## src/rtl/spi_flash_resp_pkg.sv

```systemverilog
// Shared types and constants for the SPI NOR flash responder.
// Latency: n/a (declarations only).
// Backpressure: n/a.
package spi_flash_resp_pkg;

   typedef enum logic [2:0] {
      ST_IDLE,
      ST_CMD,
      ST_ADDR,
      ST_WDATA,
      ST_RDATA,
      ST_ID,
      ST_STATUS,
      ST_IGNORE
   } state_e;

   localparam logic [7:0] OP_RDID = 8'h9F;
   localparam logic [7:0] OP_RDSR = 8'h05;
   localparam logic [7:0] OP_WREN = 8'h06;
   localparam logic [7:0] OP_WRDI = 8'h04;
   localparam logic [7:0] OP_READ = 8'h03;
   localparam logic [7:0] OP_PP   = 8'h02;

   // Status register bit positions
   localparam int SR_WIP = 0;
   localparam int SR_WEL = 1;

   // Address bytes that follow READ / PP
   localparam int ADDR_BYTES = 3;

endpackage

```

## src/rtl/spi_pin_sampler.sv

```systemverilog
// Brings csn/sck/mosi into the system clock domain and derives edge strobes.
// Latency: two clocks of synchronizer delay; strobes are one-cycle pulses.
// Backpressure: none; the SPI master owns the pace.
module spi_pin_sampler (
   input  logic clock,
   input  logic rst,
   input  logic spi_csn,
   input  logic spi_sck,
   input  logic spi_mosi,
   output logic csn_hi,
   output logic csn_fall,
   output logic sck_rise,
   output logic sck_fall,
   output logic mosi
);

   logic [2:0] csn_q, csn_d;
   logic [2:0] sck_q, sck_d;
   logic [1:0] mosi_q, mosi_d;

   // Shift each pin through its synchronizer chain (bit 0 is the first stage)
   always_comb begin
      csn_d  = {csn_q[1:0], spi_csn};
      sck_d  = {sck_q[1:0], spi_sck};
      mosi_d = {mosi_q[0], spi_mosi};
   end

   // Synchronizer flops; csn resets high so no false select is seen after reset
   always_ff @(posedge clock) begin
      if (rst) begin
         csn_q  <= 3'b111;
         sck_q  <= 3'b000;
         mosi_q <= 2'b00;
      end else begin
         csn_q  <= csn_d;
         sck_q  <= sck_d;
         mosi_q <= mosi_d;
      end
   end

   assign csn_hi   = csn_q[1];
   assign csn_fall = csn_q[2] & ~csn_q[1];
   assign sck_rise = sck_q[1] & ~sck_q[2];
   assign sck_fall = ~sck_q[1] & sck_q[2];
   assign mosi     = mosi_q[1];

endmodule

```

## src/rtl/spi_flash_responder.sv

```systemverilog
// SPI NOR flash target: decodes RDID/RDSR/WREN/WRDI/READ/PP and drives an external SRAM.
// Latency: mem_re/mem_we one clock after the completing sck rise; read data loaded before the next fall.
// Backpressure: none; MISO is ready in time for any sck at most clock/4.
module spi_flash_responder
   import spi_flash_resp_pkg::*;
#(
   parameter int          ASIZE       = 24,
   parameter int          DSIZE       = 8,
   parameter logic [23:0] JEDEC_ID    = 24'hEF4018,
   parameter int          PAGE_BITS   = 8,
   parameter int          PROG_CYCLES = 64
) (
   input  logic             clock,
   input  logic             rst,
   input  logic             spi_csn,
   input  logic             spi_sck,
   input  logic [3:0]       spi_dq_i,
   output logic [3:0]       spi_dq_o,
   output logic [3:0]       spi_dq_oe,
   output logic [ASIZE-1:0] mem_addr,
   output logic [DSIZE-1:0] mem_wdata,
   output logic             mem_we,
   output logic             mem_re,
   input  logic [DSIZE-1:0] mem_rdata,
   output logic             wip,
   output logic             wel,
   output logic             cmd_err
);

   localparam int         BUSY_W   = $clog2(PROG_CYCLES + 1);
   localparam logic [2:0] LAST_BIT = 3'(DSIZE - 1);

   logic csn_hi, csn_fall, sck_rise, sck_fall, mosi;

   // Only IO0 is used in single-bit SPI mode
   wire unused_dq = ^spi_dq_i[3:1];

   spi_pin_sampler u_sampler (
      .clock    (clock),
      .rst      (rst),
      .spi_csn  (spi_csn),
      .spi_sck  (spi_sck),
      .spi_mosi (spi_dq_i[0]),
      .csn_hi   (csn_hi),
      .csn_fall (csn_fall),
      .sck_rise (sck_rise),
      .sck_fall (sck_fall),
      .mosi     (mosi)
   );

   state_e             state_q, state_d;
   logic [2:0]         bit_cnt_q, bit_cnt_d;
   logic [DSIZE-2:0]   shift_q, shift_d;
   logic [DSIZE-1:0]   out_q, out_d;
   logic               miso_q, miso_d;
   logic               oe_q, oe_d;
   logic [ASIZE-1:0]   addr_q, addr_d;
   logic [1:0]         abyte_q, abyte_d;
   logic               is_pp_q, is_pp_d;
   logic [1:0]         id_idx_q, id_idx_d;
   logic               wrote_q, wrote_d;
   logic               wip_q, wip_d;
   logic               wel_q, wel_d;
   logic [BUSY_W-1:0]  busy_q, busy_d;
   logic               cmd_err_q, cmd_err_d;
   logic [ASIZE-1:0]   mem_addr_q, mem_addr_d;
   logic [DSIZE-1:0]   mem_wdata_q, mem_wdata_d;
   logic               mem_we_q, mem_we_d;
   logic               mem_re_q, mem_re_d;
   logic               rd_vld_q, rd_vld_d;

   logic [DSIZE-1:0]   rx_byte;
   logic [DSIZE-1:0]   tx_byte;
   logic [DSIZE-1:0]   status_byte;

   // Next-state logic: framing, command decode, SRAM strobes, busy timer and MISO
   always_comb begin
      state_d     = state_q;
      bit_cnt_d   = bit_cnt_q;
      shift_d     = shift_q;
      out_d       = out_q;
      miso_d      = miso_q;
      addr_d      = addr_q;
      abyte_d     = abyte_q;
      is_pp_d     = is_pp_q;
      id_idx_d    = id_idx_q;
      wrote_d     = wrote_q;
      wip_d       = wip_q;
      wel_d       = wel_q;
      busy_d      = busy_q;
      cmd_err_d   = 1'b0;
      mem_addr_d  = mem_addr_q;
      mem_wdata_d = mem_wdata_q;
      mem_we_d    = 1'b0;
      mem_re_d    = 1'b0;
      rd_vld_d    = mem_re_q;

      rx_byte     = {shift_q, mosi};
      // SRAM data lands the cycle after mem_re; bypass it so a coincident fall sees it
      tx_byte     = rd_vld_q ? mem_rdata : out_q;
      status_byte = '0;
      status_byte[SR_WIP] = wip_q;
      status_byte[SR_WEL] = wel_q;

      if (wip_q) begin
         if (busy_q == BUSY_W'(1)) begin
            wip_d  = 1'b0;
            wel_d  = 1'b0;
            busy_d = '0;
         end else begin
            busy_d = busy_q - BUSY_W'(1);
         end
      end

      if (rd_vld_q) begin
         out_d = mem_rdata;
      end

      if (csn_hi) begin
         state_d   = ST_IDLE;
         bit_cnt_d = '0;
         shift_d   = '0;
         miso_d    = 1'b0;
         wrote_d   = 1'b0;
         if (state_q == ST_WDATA) begin
            if (wrote_q) begin
               wip_d  = 1'b1;
               busy_d = BUSY_W'(PROG_CYCLES);
            end else begin
               wel_d  = 1'b0;
            end
         end
      end else if (csn_fall) begin
         state_d   = ST_CMD;
         bit_cnt_d = '0;
         shift_d   = '0;
      end else begin
         if (sck_fall && (state_q == ST_ID || state_q == ST_STATUS || state_q == ST_RDATA)) begin
            miso_d = tx_byte[LAST_BIT - bit_cnt_q];
         end
         if (sck_rise && state_q != ST_IDLE) begin
            bit_cnt_d = bit_cnt_q + 3'd1;
            shift_d   = rx_byte[DSIZE-2:0];
            if (bit_cnt_q == LAST_BIT) begin
               case (state_q)
                  ST_CMD: begin
                     if (wip_q && rx_byte != OP_RDSR) begin
                        cmd_err_d = 1'b1;
                        state_d   = ST_IGNORE;
                     end else begin
                        case (rx_byte)
                           OP_RDID: begin
                              state_d  = ST_ID;
                              out_d    = JEDEC_ID[23:16];
                              id_idx_d = 2'd1;
                           end
                           OP_RDSR: begin
                              state_d = ST_STATUS;
                              out_d   = status_byte;
                           end
                           OP_WREN: begin
                              wel_d   = 1'b1;
                              state_d = ST_IGNORE;
                           end
                           OP_WRDI: begin
                              wel_d   = 1'b0;
                              state_d = ST_IGNORE;
                           end
                           OP_READ: begin
                              state_d = ST_ADDR;
                              is_pp_d = 1'b0;
                              abyte_d = '0;
                           end
                           OP_PP: begin
                              if (wel_q) begin
                                 state_d = ST_ADDR;
                                 is_pp_d = 1'b1;
                                 abyte_d = '0;
                              end else begin
                                 cmd_err_d = 1'b1;
                                 state_d   = ST_IGNORE;
                              end
                           end
                           default: begin
                              cmd_err_d = 1'b1;
                              state_d   = ST_IGNORE;
                           end
                        endcase
                     end
                  end
                  ST_ADDR: begin
                     addr_d  = {addr_q[ASIZE-DSIZE-1:0], rx_byte};
                     abyte_d = abyte_q + 2'd1;
                     if (abyte_q == 2'(ADDR_BYTES - 1)) begin
                        abyte_d = '0;
                        if (is_pp_q) begin
                           state_d = ST_WDATA;
                        end else begin
                           state_d    = ST_RDATA;
                           mem_re_d   = 1'b1;
                           mem_addr_d = {addr_q[ASIZE-DSIZE-1:0], rx_byte};
                        end
                     end
                  end
                  ST_WDATA: begin
                     mem_we_d    = 1'b1;
                     mem_wdata_d = rx_byte;
                     mem_addr_d  = addr_q;
                     wrote_d     = 1'b1;
                     // Offset wraps inside the page; page bits are untouched
                     addr_d[PAGE_BITS-1:0] = addr_q[PAGE_BITS-1:0] + PAGE_BITS'(1);
                  end
                  ST_RDATA: begin
                     addr_d     = addr_q + ASIZE'(1);
                     mem_addr_d = addr_q + ASIZE'(1);
                     mem_re_d   = 1'b1;
                  end
                  ST_ID: begin
                     case (id_idx_q)
                        2'd0:    out_d = JEDEC_ID[23:16];
                        2'd1:    out_d = JEDEC_ID[15:8];
                        default: out_d = JEDEC_ID[7:0];
                     endcase
                     id_idx_d = (id_idx_q == 2'd2) ? 2'd0 : id_idx_q + 2'd1;
                  end
                  ST_STATUS: begin
                     out_d = status_byte;
                  end
                  default: ;
               endcase
            end
         end
      end

      oe_d = !csn_hi && (state_d == ST_ID || state_d == ST_STATUS || state_d == ST_RDATA);
   end

   // State and registered outputs
   always_ff @(posedge clock) begin
      if (rst) begin
         state_q     <= ST_IDLE;
         bit_cnt_q   <= '0;
         shift_q     <= '0;
         out_q       <= '0;
         miso_q      <= 1'b0;
         oe_q        <= 1'b0;
         addr_q      <= '0;
         abyte_q     <= '0;
         is_pp_q     <= 1'b0;
         id_idx_q    <= '0;
         wrote_q     <= 1'b0;
         wip_q       <= 1'b0;
         wel_q       <= 1'b0;
         busy_q      <= '0;
         cmd_err_q   <= 1'b0;
         mem_addr_q  <= '0;
         mem_wdata_q <= '0;
         mem_we_q    <= 1'b0;
         mem_re_q    <= 1'b0;
         rd_vld_q    <= 1'b0;
      end else begin
         state_q     <= state_d;
         bit_cnt_q   <= bit_cnt_d;
         shift_q     <= shift_d;
         out_q       <= out_d;
         miso_q      <= miso_d;
         oe_q        <= oe_d;
         addr_q      <= addr_d;
         abyte_q     <= abyte_d;
         is_pp_q     <= is_pp_d;
         id_idx_q    <= id_idx_d;
         wrote_q     <= wrote_d;
         wip_q       <= wip_d;
         wel_q       <= wel_d;
         busy_q      <= busy_d;
         cmd_err_q   <= cmd_err_d;
         mem_addr_q  <= mem_addr_d;
         mem_wdata_q <= mem_wdata_d;
         mem_we_q    <= mem_we_d;
         mem_re_q    <= mem_re_d;
         rd_vld_q    <= rd_vld_d;
      end
   end

   assign spi_dq_o  = {2'b00, miso_q, 1'b0};
   assign spi_dq_oe = {2'b00, oe_q, 1'b0};
   assign mem_addr  = mem_addr_q;
   assign mem_wdata = mem_wdata_q;
   assign mem_we    = mem_we_q;
   assign mem_re    = mem_re_q;
   assign wip       = wip_q;
   assign wel       = wel_q;
   assign cmd_err   = cmd_err_q;

endmodule

```

## config.mk

```make
export PLATFORM = asap7
export DESIGN_NAME = spi_flash_responder
export DESIGN_NICKNAME = d
export VERILOG_FILES = /design/src/rtl/spi_flash_resp_pkg.sv /design/src/rtl/spi_pin_sampler.sv /design/src/rtl/spi_flash_responder.sv
export SDC_FILE = /design/constraint.sdc
export NUM_CORES = 1
export LEC_CHECK = 0
export BUFFER_PORTS_ARGS = -buffer_cell BUFx2_ASAP7_75t_R
export CORE_ASPECT_RATIO = 1.25
export CORE_MARGIN = 1
export CORE_UTILIZATION = 35
export CORNER = BC
export CTS_CLUSTER_SIZE = 8
export DETAILED_ROUTE_END_ITERATION = 10
export GPL_TIMING_DRIVEN = 0
export PLACE_DENSITY = 0.52
export REMOVE_ABC_BUFFERS = 1
export SLEW_MARGIN = 10
export SYNTH_ARGS = -nofsm -noshare
export SYNTH_HDL_FRONTEND = slang
export SYNTH_HIERARCHICAL = 1
export SYNTH_MINIMUM_KEEP_SIZE = 0
export SYNTH_SLANG_ARGS = --single-unit
```

## constraint.sdc

```tcl
# times in ps, capacitances in fF
create_clock -name clock -period 367 [get_ports clock]
set_clock_uncertainty 10 [all_clocks]
set_input_delay 18.35 -clock clock [delete_from_list [all_inputs] [get_ports clock]]
set_output_delay 18.35 -clock clock [all_outputs]
set_load 0.5 [all_outputs]
```

==> flow_results.org, run 1 <==
** Synthesis
- Total standard cell area after synthesis :: 89.89 um^2
- Synthesis instantiated 35 different standard cells from the library.
- In the synthesized netlist, the number of instances is 719.
- During synthesis, Yosys emitted a total of 33 warnings.
- Share of synthesized area occupied by flip-flops and latches :: 34.39%
- Share of synthesized registers carrying an async set or reset :: 0%
- Dominant cells by area after synthesis :: DFFHQNx1_ASAP7_75t_R 34%, OA211x2_ASAP7_75t_R 6.2%, AO21x1_ASAP7_75t_R 6.1%
- For this run, the leading register cell type out of synthesis is DFFHQNx1_ASAP7_75t_R.
- Average cell area after synthesis :: 0.1250 um^2
- Summed over its instances, the top area cell type makes up 34.39% of the synthesized netlist area.
- The synthesized design contains 106 register bits.
- The synthesized design spends more area on one cell type than any other, namely DFFHQNx1_ASAP7_75t_R.

** Drt
- The routed layout has 6,625 vias.
- First-iteration detailed-routing DRC count :: 151
- Dividing the detail-routed wire length by the instance count gives 2.258 um.
- Final routed wirelength across all metal layers :: 2010 um
- Detailed-routing iteration count for the pre-antenna-repair pass :: 6
- DR vias/cell :: 7.444
- Antenna viol nets, final :: 0
- In the routed design, unresolved DRC markers number 0.

** Floorplanning
- The floorplan step defined a die boundary enclosing 325.3 um^2.
- Placeable core region :: 254.0 um^2
- The initial utilization of the core area, before any placement, comes to 35.38%.
- Ports :: 61
- Floorplan row count :: 66
- X dimension of the die :: 16.33 um
- Die Ht :: 19.92 um

** Pwr
- Switching part of the total power :: 23.61%
- Sequential cells account for 58.1% of the total power.
- Leak pwr :: 62.28 nW
- Dividing total power by cell area gives a power density of 7631 nW/um^2.
- In this run, the combinational gates consume 3.8% of the power.
- Net switching power of the design :: 0.0001762 W
- Internal power comes to 0.0005701 W.
- The worst-case IR drop observed on VDD is 2.868 mV.
- The clock network burns 38.1% of the power.

** Global routing
- The first global-routing pass estimated 3166 um of wire.
- Global routing finished with a remaining overflow of 0.
- Overall fraction of global-route tracks in use :: 7.580%
- Entering global routing, the biggest net connects 64 pins.
- The via count of the first global-routing pass is 6,331.

** Cells and area
- Fraction of layout instances using a drive strength above 1 :: 29.29%
- In the layout the commonest cells are 106 x DFFHQNx1_ASAP7_75t_R, 81 x INVx1_ASAP7_75t_R, 80 x BUFx2_ASAP7_75t_R.
- Net count, final :: 769
- Once layout is complete, the cells apart from fillers number 890.
- Commonest non-fill, non-tap cell in the layout :: DFFHQNx1_ASAP7_75t_R
- Relative to the synthesized area, the layout overhead comes to 8.807%.
- The number of antenna diodes in the final layout is 0.
- Area of all placed cells without fillers :: 97.80 um^2

** Hold path
- In this run the most critical hold path is launched from mem_rdata[1].
- WHS Path Cells :: 6
- Hold Crit Endpoint :: out_q[1]
- Path class of the lowest-slack min-delay path :: input pin to flip-flop

** Critical path
- Worst R2R Path Depth :: 6
- The cell family contributing the most delay on the critical path is simple AND/OR/NAND/NOR gates.
- Data arrival at the endpoint of the critical path :: 397 ps
- Endpoint type of the worst setup path :: flip-flop
- In this design, the stage delay of the slowest critical-path cell is 80 ps.
- Ordered cell list for the critical path :: INVx1, OR3x1, NAND2x2, OAI22x1, OR3x1, OA211x2
- Of all nets on the critical path, the largest fanout is 24.
- STA puts the critical path data required time at 408 ps.
- Worst R2R Start :: state_q[2]
- Among all stages on the critical path, the largest delay is contributed by OR3x1_ASAP7_75t_R.
- Startpoint class of the critical path :: flip-flop
- Critical path start-end classification :: flip-flop to flip-flop
- Among the stages of the critical path, the cell type that occurs most often is OR3x1_ASAP7_75t_R.
- R2R Setup Slk :: 11 ps
- Worst path buffer plus inverter count :: 1
- The endpoint identified for the worst register-to-register timing path is mem_addr[5].

** CTS
- TritonCTS created 9 clock buffers.
- CTS tree :: done
- The clock net in this run drives a total of 106 sinks.
- CTS placed an instance of BUFx4_ASAP7_75t_R at the clock tree root.
- Setup bufs post-CTS :: 0
- Clock-pin slew of the registers on the worst-case setup and hold paths :: 25 ps
- Number of H-tree levels :: 3
- No sink is reached through more buffers than the 2 on the longest clock path.
- Clock insertion delay at the later pin of the skew report :: 53 ps

** STA
- For the pin with the worst max-slew slack, the measured transition is 174.5 ps.
- Setup repair after global routing left no endpoint under its margin.
- Count of endpoints failing hold in the final timing report :: 0
- Minimum clock period after layout :: 356.3 ps
- Static timing analysis puts the maximum clock frequency at 2807 MHz.
- Count of final max-slew check failures :: 0
- Headroom to the max-slew limit came out at 45.48%.
- Number of endpoints failing setup at the final stage :: 0
- Period Utilization, post-route :: 97.09%

** Placement
- Number of instances in the placed design :: 844
- At the end of routability-driven placement, the weighted congestion stood at 0.5473.
- Area after DPL :: 92.93 um^2
- The HPWL after detailed placement is 1382 um.
- Buffers placed on the I/O ports in this run total 51.

** Outcome
- The run finished with clean final reports.

** Flow run
- Max-cap violations in this run came to 0.
## cell type report
cell class,instances,area [um^2]
fill,1258,156.2
timing repair buffer,81,6.342
tap,132,3.849
sequential,106,30.91
multi-input combinational,466,50.72
tie,6,0.2624
inverter,83,3.689
clock buffer,12,1.662
clock inverter,4,0.3645
## sequential cells by signal, indices dropped and copies added (netlist names)
| register | cells |
|---|---|
| mem_wdata | 8 |
| state_q | 3 |
| wrote_q | 1 |
| busy_q | 7 |
| id_idx_q | 2 |
| is_pp_q | 1 |
| wip | 1 |
| u_sampler/sck_q | 3 |
| cmd_err | 1 |
| u_sampler/mosi_q | 2 |
| mem_re | 1 |
| wel | 1 |
| u_sampler/csn_q | 3 |
| rd_vld_q | 1 |
| oe_q | 1 |
| out_q | 8 |
| addr_q | 24 |
| shift_q | 7 |
| abyte_q | 2 |
| mem_we | 1 |
| bit_cnt_q | 3 |
| mem_addr | 24 |
| miso_q | 1 |
## layer usage
layer	wire length (um)	up-vias	GRT usage, %
M7	0	-	0
M5	57	0	2.154
M4	112	55	1.531
M1	-	2603	-
M3	1099	282	17.26
M6	0	0	0
M2	741	3685	15.43
## kinds of logic (layout without fill, tap and decap cells)
group	Yosys count	count (layout)	synth area share, %
compound gates	231	231	31.09
xor+xnor	10	10	1.784
buf+inv	146	180	9.392
flops	106	106	34.39
other cells	1	6	0.04866
simple gates	225	225	23.29
## how the worst max path moves through the flow
| stage | start | endpoint | slack, ps | depth (start not counted) |
|---|---|---|---|---|
| floorplan | state_q[2] | mem_addr[22] | -62 | 6 |
| global placement | state_q[2] | mem_addr[22] | -132 | 6 |
| detailed placement | state_q[2] | mem_addr[22] | -65 | 6 |
| CTS | state_q[2] | mem_addr[22] | 8 | 6 |
| global route | state_q[2] | mem_addr[22] | 2 | 6 |
| finish | state_q[2] | mem_addr[5] | 11 | 6 |
## cell usage after synthesis (3+ instances only)
master                number
AND2x2_ASAP7_75t_R        16
AND3x1_ASAP7_75t_R        28
AND4x1_ASAP7_75t_R        11
AND5x1_ASAP7_75t_R         4
AO21x1_ASAP7_75t_R        63
AO221x1_ASAP7_75t_R        4
AO32x1_ASAP7_75t_R         3
AOI211x1_ASAP7_75t_R      16
AOI21x1_ASAP7_75t_R       24
AOI221x1_ASAP7_75t_R      22
BUFx2_ASAP7_75t_R         60
DFFHQNx1_ASAP7_75t_R     106
INVx1_ASAP7_75t_R         81
NAND2x1_ASAP7_75t_R       55
NAND3x1_ASAP7_75t_R        6
NOR2x1_ASAP7_75t_R        22
OA211x2_ASAP7_75t_R       48
OA21x2_ASAP7_75t_R        25
OA22x2_ASAP7_75t_R         3
OAI21x1_ASAP7_75t_R       19
OR2x2_ASAP7_75t_R         14
OR3x1_ASAP7_75t_R         43
OR4x1_ASAP7_75t_R         19
OR5x1_ASAP7_75t_R          5
XNOR2x2_ASAP7_75t_R        3
XOR2x2_ASAP7_75t_R         7
## worst min-delay path, delay by kind of cell
family                 cells  cell delay, ps
AOI/OAI and AO/OA          3              30
buffers and inverters      2              23
and+or+nand+nor            1               8
## per-stage QoR
step	TNS [ps]	total power (W)	hold slack, ps	setup WS [ps]	util (%)
6_report	0	0.0007463	4.348	10.69	38.50
4_1_cts	0	0.0007479	2.048	8.435	38.18
3_5_place_dp	-849.6	0.0004714	21.51	-64.57	36.58
5_1_grt	0	0.0007630	1.885	2.116	38.50
2_1_floorplan	-779.8	0.0004594	3.084	-61.62	-
3_3_place_gp	-2608	0.0004712	20.80	-132.2	36.58
## power groups by stage
| stage | Sequential [W] | Clock, W | Combinational (W) |
|---|---|---|---|
| final | 0.000434 | 0.000284 | 0.0000283 |
| after detailed placement | 0.000452 | 0 | 0.0000197 |
| after global placement | 0.000452 | 0 | 0.0000195 |
| after floorplan | 0.000452 | 0 | 0.00000779 |
| after CTS | 0.000434 | 0.000289 | 0.0000254 |
| after global routing | 0.000434 | 0.000299 | 0.0000298 |
## what timing repair did
item | in CTS | in global routing
resized for setup | 3 | 0
hold buffers | 25 | 3
setup endpoints to repair | 24 | 0
endpoints found under the hold margin | 11 | 16
Note: power is estimated with default switching activity, not from simulation.
==> run 2: changes to the inputs <==
Settings changed: CORE_MARGIN 1 to 1.2.
==> run 2 against run 1 <==
Against the previous run: sequential cell count unchanged; register-to-register slack better by 10 ps; setup slack better by 10 ps; final cell count down 0.34%; clock power down 1%.
==> flow_results.org, run 2 (synthesized netlist as in run 1, its figures left out) <==
** Critical path
- Together, buffers and inverters on the worst path number 1.
- CP max stage cell :: OR3x1_ASAP7_75t_R
- Endpoint type of the worst setup path :: flip-flop
- Maximum fanout count along the critical path :: 24
- Worst Setup SP :: state_q[0]
- Worst R2R Start :: state_q[0]
- CP delay by family, top :: compound AO/OA/AOI/OAI gates
- Data on the critical path is required at its endpoint by 395 ps.
- For the worst setup path, the data arrival time is 374 ps.
- Startpoint class of the critical path :: flip-flop
- Critical path start-end classification :: flip-flop to flip-flop
- Ordered cell list for the critical path :: INVx1, OR3x1, AOI21x1, OA211x2, AOI211x1
- R2R Setup Slk :: 21 ps
- Delay of the slowest cell on the worst path :: 77 ps

** STA
- Number of endpoints failing setup at the final stage :: 0
- The number of hold violations in the final report is 0.
- Once routing completed, OpenROAD measured the worst setup slack at 20.92 ps.
- In the final timing run, aggregate negative setup slack is 0 ps.
- Transition at the pin with the smallest max-transition slack :: 164.6 ps
- Minimum clock period after layout :: 346.1 ps
- Static timing analysis puts the maximum clock frequency at 2889 MHz.
- Dividing the final minimum period by the clock period gives 94.30%.
- The final number of max-transition violations was 0.
- Setup repair after global routing missed its margin :: false
- Tightest slew margin relative to the limit :: 48.57%

** CTS
- Clock tree root buffer cell :: BUFx4_ASAP7_75t_R
- The H-tree was split into 3 levels.
- Counting the buffers created by CTS gives 9.
- In this run the deepest clock path goes through 2 buffers.
- Clock sink total :: 106
- After clock tree synthesis, the clock-pin slew on the worst setup and hold paths is 23 ps.
- TritonCTS built the clock tree.
- Clock insertion delay at the later pin of the skew report :: 51 ps

** Global routing
- Global-route layer with the greatest usage :: M3
- Total overflow reported by the global router :: 0
- Number of global-route vias before repair :: 6,215
- The first global-routing pass estimated 3135 um of wire.
- Global routing used 16.12% of the available M3 tracks.
- Global routing used 1.111% of the available M4 tracks.
- Global routing used 15.06% of the available M2 tracks.
- Entering global routing, the biggest net connects 64 pins.
- Overall fraction of global-route tracks in use :: 7.102%

** Hold path
- The worst hold path belongs to the class input pin to flip-flop.
- Critical hold path startpoint :: rst

** Drt
- For this block, the via count after detailed routing is 6,551.
- In the routed layout, each cell is associated on average with a via count of 7.386.
- Antenna viol nets, final :: 0
- Final routed wirelength across all metal layers :: 1987 um
- Detailed-routing iteration count for the pre-antenna-repair pass :: 4
- After detailed routing, the number of remaining DRC violations is 0.
- Dividing the detail-routed wire length by the instance count gives 2.240 um.
- First-iteration detailed-routing DRC count :: 141

** Cells and area
- The final layout contains 768 nets.
- The repair_antennas step left the layout with diodes totalling 0.
- Cells with a size suffix above 1 make up 29.33% of the layout.
- Commonest cells after routing, fill and taps aside :: 105 x DFFHQNx1_ASAP7_75t_R, 81 x INVx1_ASAP7_75t_R, 79 x BUFx2_ASAP7_75t_R
- Relative to the synthesized area, the layout overhead comes to 8.694%.
- Leaving out fill and tap cells, the most frequent cell in the layout is DFFHQNx1_ASAP7_75t_R.

** Floorplanning
- Die Ht :: 20.32 um
- Placeable core region :: 250.2 um^2
- The initialized floorplan defines 65 standard-cell rows.
- The die covers 339.9 um^2.
- Initial Utilization :: 35.93%
- Ports :: 61
- Measured along the x axis, the die boundary spans 16.73 um.

** Flow run
- Max-cap violations in this run came to 0.

** Placement
- DP Wirelength :: 1371 um
- Before CTS, the worst setup slack after placement is -62.12 ps.
- Routability-driven placement finished with a final weighted congestion of 0.5533.
- # port buffers :: 51

** Pwr
- Switching part of the total power :: 22.83%
- Portion of total power attributed to sequential cells :: 58.4%
- In this run the static leakage power is 62.29 nW.
- Power density over the cells :: 7598 nW/um^2
- The internal power of the cells totals 0.0005728 W.
- Summed over all nets, the switching power comes to 0.0001695 W.
- Fraction of power consumed by combinational cells :: 3.8%
- In this run, the clock network consumes 37.8% of the power.
- Max VDD drop :: 2.502 mV

** Outcome
- The run finished with clean final reports.
## run 2: cell types whose count changed in the layout (fill, tap and decap cells not counted), sizes merged
cell	delta
INV	-2
BUF	+1
## run 2: worst paths after layout
check,endpoint,cells after the start
setup / recovery,addr_q[13],5
hold reg to reg,u_sampler/csn_q[1],1
setup reg to reg,addr_q[13],5
hold / removal,out_q[3],4
## run 2: cell type report
type	count	area (um^2)
tie	6	0.2624
clock inverter	2	0.1750
multi-input combinational	466	50.72
tap	130	3.791
sequential	106	30.92
fill	1215	152.5
timing repair buffer	80	6.328
inverter	83	3.689
clock buffer	14	1.808
## run 2: per-layer routing
layer | routed length (um) | share of wire (%) | up-vias
M1 | - | - | 2601
M4 | 96 | 4.8 | 47
M2 | 763 | 38 | 3618
M7 | 0 | 0 | -
M6 | 0 | 0 | 0
M3 | 1084 | 55 | 285
M5 | 42 | 2.1 | 0
## run 2: worst register-to-register path, stage by stage (launching register included)
cell,delay [ps]
DFFHQNx1_ASAP7_75t_R,71
INVx1_ASAP7_75t_R,36
OR3x1_ASAP7_75t_R,77
AOI21x1_ASAP7_75t_R,70
OA211x2_ASAP7_75t_R,61
AOI211x1_ASAP7_75t_R,11
## run 2: what timing repair did
action | in CTS | in global routing
setup buffers | 0 | 0
hold buffers | 24 | 3
gates resized for setup | 3 | 1
endpoints found under the setup margin | 24 | 9
hold endpoints to repair | 11 | 9
pin swaps | 0 | 0
## run 2: per-stage QoR
step | area (um^2) | hold slack, ps | instances | power [W] | util [%]
floorplan | 85.35 | 3.084 | 661 | 0.0004594 | -
global placement | 92.86 | 20.90 | 842 | 0.0004712 | 37.12
detailed placement | 92.87 | 20.59 | 842 | 0.0004714 | 37.12
CTS | 96.83 | 0.1379 | 882 | 0.0007443 | 38.70
global route | 97.70 | 1.368 | 887 | 0.0007592 | 39.05
finish | 97.70 | 0.6361 | 887 | 0.0007423 | 39.05
## run 2: power groups by stage
stage	Combinational, W	Clock [W]	Sequential [W]
2_1_floorplan	0.00000779	0	0.000452
6_report	0.0000282	0.000280	0.000434
3_3_place_gp	0.0000195	0	0.000452
3_5_place_dp	0.0000197	0	0.000452
5_1_grt	0.0000297	0.000296	0.000434
4_1_cts	0.0000252	0.000285	0.000434
==> run 3: changes to the inputs <==
Clock period 367 ps to 357 ps, I/O delays scaled along.
==> run 3 against run 2 <==
Against the previous run: count of clock-buffer cells in the layout unchanged; highest routed layer unchanged; register-to-register slack improved by 2 ps; first-iteration DRC count is 1.4% lower; maximum frequency up 3.5%; wire length grew 0.35%; sequential power rose by 3%; largest cell class unchanged.
==> flow_results.org, run 3 (synthesized netlist as in run 1, its figures left out) <==
** Outcome
- Outcome :: finished, final reports clean

** Cells and area
- Fraction of layout instances using a drive strength above 1 :: 29.46%
- Area of all placed cells without fillers :: 97.72 um^2
- Antenna diodes :: 0
- Commonest cells after routing, fill and taps aside :: 105 x DFFHQNx1_ASAP7_75t_R, 81 x INVx1_ASAP7_75t_R, 79 x BUFx2_ASAP7_75t_R
- The library cell used most frequently in the layout, excluding fill and tap cells, is DFFHQNx1_ASAP7_75t_R.
- From synthesis to final layout, the design area changed by 8.710%.
- At the end of the flow, the number of nets in the layout was 768.

** CTS
- Clock sink total :: 106
- Clock-pin slew of the registers on the worst-case setup and hold paths :: 23 ps
- Clock tree root buffer cell :: BUFx4_ASAP7_75t_R
- No sink is reached through more buffers than the 2 on the longest clock path.
- TritonCTS built the clock tree.
- Clock insertion delay at the later pin of the skew report :: 51 ps
- Post-CTS timing repair inserted 0 buffers for setup.
- In this run the number of H-tree levels came out at 3.
- TritonCTS buffer count :: 9

** Critical path
- Traced cell by cell, the critical path runs through INVx1, AND3x4, OA211x2, NAND2x2, AO221x1, OA211x2.
- CP max stage cell :: DFFHQNx2_ASAP7_75t_R
- In this design, the critical path's most frequently occurring cell is OA211x2_ASAP7_75t_R.
- The worst setup path is launched from a flip-flop.
- Critical path start-end classification :: flip-flop to flip-flop
- STA classifies the critical path endpoint as a flip-flop.
- STA puts the critical path data required time at 398 ps.
- Maximum fanout count along the critical path :: 52
- For this run, the slowest stage of the critical path takes 66 ps.
- The most critical setup path has its startpoint at state_q[2].
- Data arrival at the endpoint of the critical path :: 376 ps
- The worst register-to-register path begins at state_q[2].

** STA
- The number of hold violations in the final report came to 0.
- Setup repair after global routing left no endpoint under its margin.
- For the pin with the worst max-slew slack, the measured transition is 168.0 ps.
- Max frequency :: 2990 MHz
- Dividing the final minimum period by the clock period gives 93.69%.
- Setup violations remaining at the end of the flow were counted as 0.
- WHS :: 0.8123 ps
- Summed over all failing endpoints, the final setup total negative slack is 0 ps.
- Count of final max-slew check failures :: 0
- Minimum clock period after layout :: 334.5 ps
- Measured against its own limit, the worst slew margin works out to 47.50%.

** Floorplanning
- The die covers 339.9 um^2.
- Die Ht :: 20.32 um
- For this configuration, the core starts out at a cell density of 35.93%.
- Placeable core region :: 250.2 um^2
- For this design the top-level I/O count stands at 61.
- The die is 16.73 um wide.
- Row generation in the floorplan step produced 65 rows.

** Drt
- Final routed wirelength across all metal layers :: 1994 um
- Summed over all nets, wire length on M4 after detailed routing comes to 92 um.
- In this run the remaining antenna-violating nets after routing total 0.
- Dividing the detail-routed wire length by the instance count gives 2.248 um.
- After detailed routing, the number of remaining DRC violations is 0.
- The first detailed-routing pass took 4 iterations.
- For this block, wires on M2 add up to 765 um.
- First-iteration detailed-routing DRC count :: 139
- Dividing the detail-routed via count by the number of cells gives 7.467.
- Wire segments on M3 add up to 1093 um in the final route.
- Routed vias :: 6,623

** Pwr
- Leak pwr :: 62.34 nW
- In this run the power density over the cells is 7814 nW/um^2.
- VDD sags by at most 2.582 mV.

** Hold path
- The worst hold path belongs to the class input pin to flip-flop.
- The worst hold path begins at rst.

** Flow run
- Max-cap violation count :: 0

** Global routing
- Number of global-route vias before repair :: 6,228
- Overall fraction of global-route tracks in use :: 7.110%
- Wire length of the first global-routing pass :: 3138 um
- For this run the aggregate overflow at the end of global routing stands at 0.
- Entering global routing, the biggest net connects 64 pins.

** Placement
- After detailed placement, the total cell area comes to 92.87 um^2.
- Gpl congestion :: 0.5533
- The wire-length estimate of the detail-placed layout is 1371 um.
- # port buffers :: 51
## run 3: final cells by class
class                           count  area (um^2)
Fill cell                        1213        152.5
Multi-Input combinational cell    466        50.74
Sequential cell                   106        30.92
Timing Repair Buffer               80        6.328
Tap cell                          130        3.791
Inverter                           83        3.689
Clock buffer                       14        1.808
Tie cell                            6       0.2624
Clock inverter                      2       0.1750
## run 3: what timing repair did
action | in CTS | in global routing
hold endpoints to repair | 11 | 8
gates resized for setup | 3 | 2
hold buffers | 25 | 2
setup endpoints to repair | 26 | 25
## run 3: metrics by stage
| stage | worst slack, ps | std cells | util [%] | power, W |
|---|---|---|---|---|
| 6_report | 22.51 | 887 | 39.06 | 0.0007635 |
| 3_5_place_dp | -72.12 | 842 | 37.12 | 0.0004846 |
| 5_1_grt | 6.743 | 887 | 39.06 | 0.0007804 |
| 4_1_cts | 0.4714 | 883 | 38.73 | 0.0007654 |
| 3_3_place_gp | -143.7 | 842 | 37.12 | 0.0004844 |
| 2_1_floorplan | -71.62 | 661 | - | 0.0004723 |
## run 3: power breakdown
group / switching [W] / internal [W] / total [W]
registers: 0.000000874 / 0.000445 / 0.000446
clock network: 0.000157 / 0.000131 / 0.000289
logic: 0.0000166 / 0.0000124 / 0.0000290
total: 0.000175 / 0.000589 / 0.000764
## run 3: layer usage
metal,vias to the layer above,GRT usage (%),share of wire (%)
M5,0,1.720,2.1
M4,50,1.122,4.6
M7,-,0,0
M3,293,16.15,55
M1,2601,-,-
M6,0,0,0
M2,3679,15.05,38
## run 3: critical path, delay by kind of cell (launching register included)
family	cells	cell delay (ps)
buffers and inverters	1	43
AND/OR/NAND/NOR	2	86
AO/OA/AOI/OAI	3	109
flip-flops	1	66
## run 3: path summary, 6_finish.rpt
path,to,slack [ps],cells after the start
min reg2reg,u_sampler/csn_q[1],21,1
min,out_q[3],0.8,4
max reg2reg,mem_addr[22],23,6
max,mem_addr[22],23,6
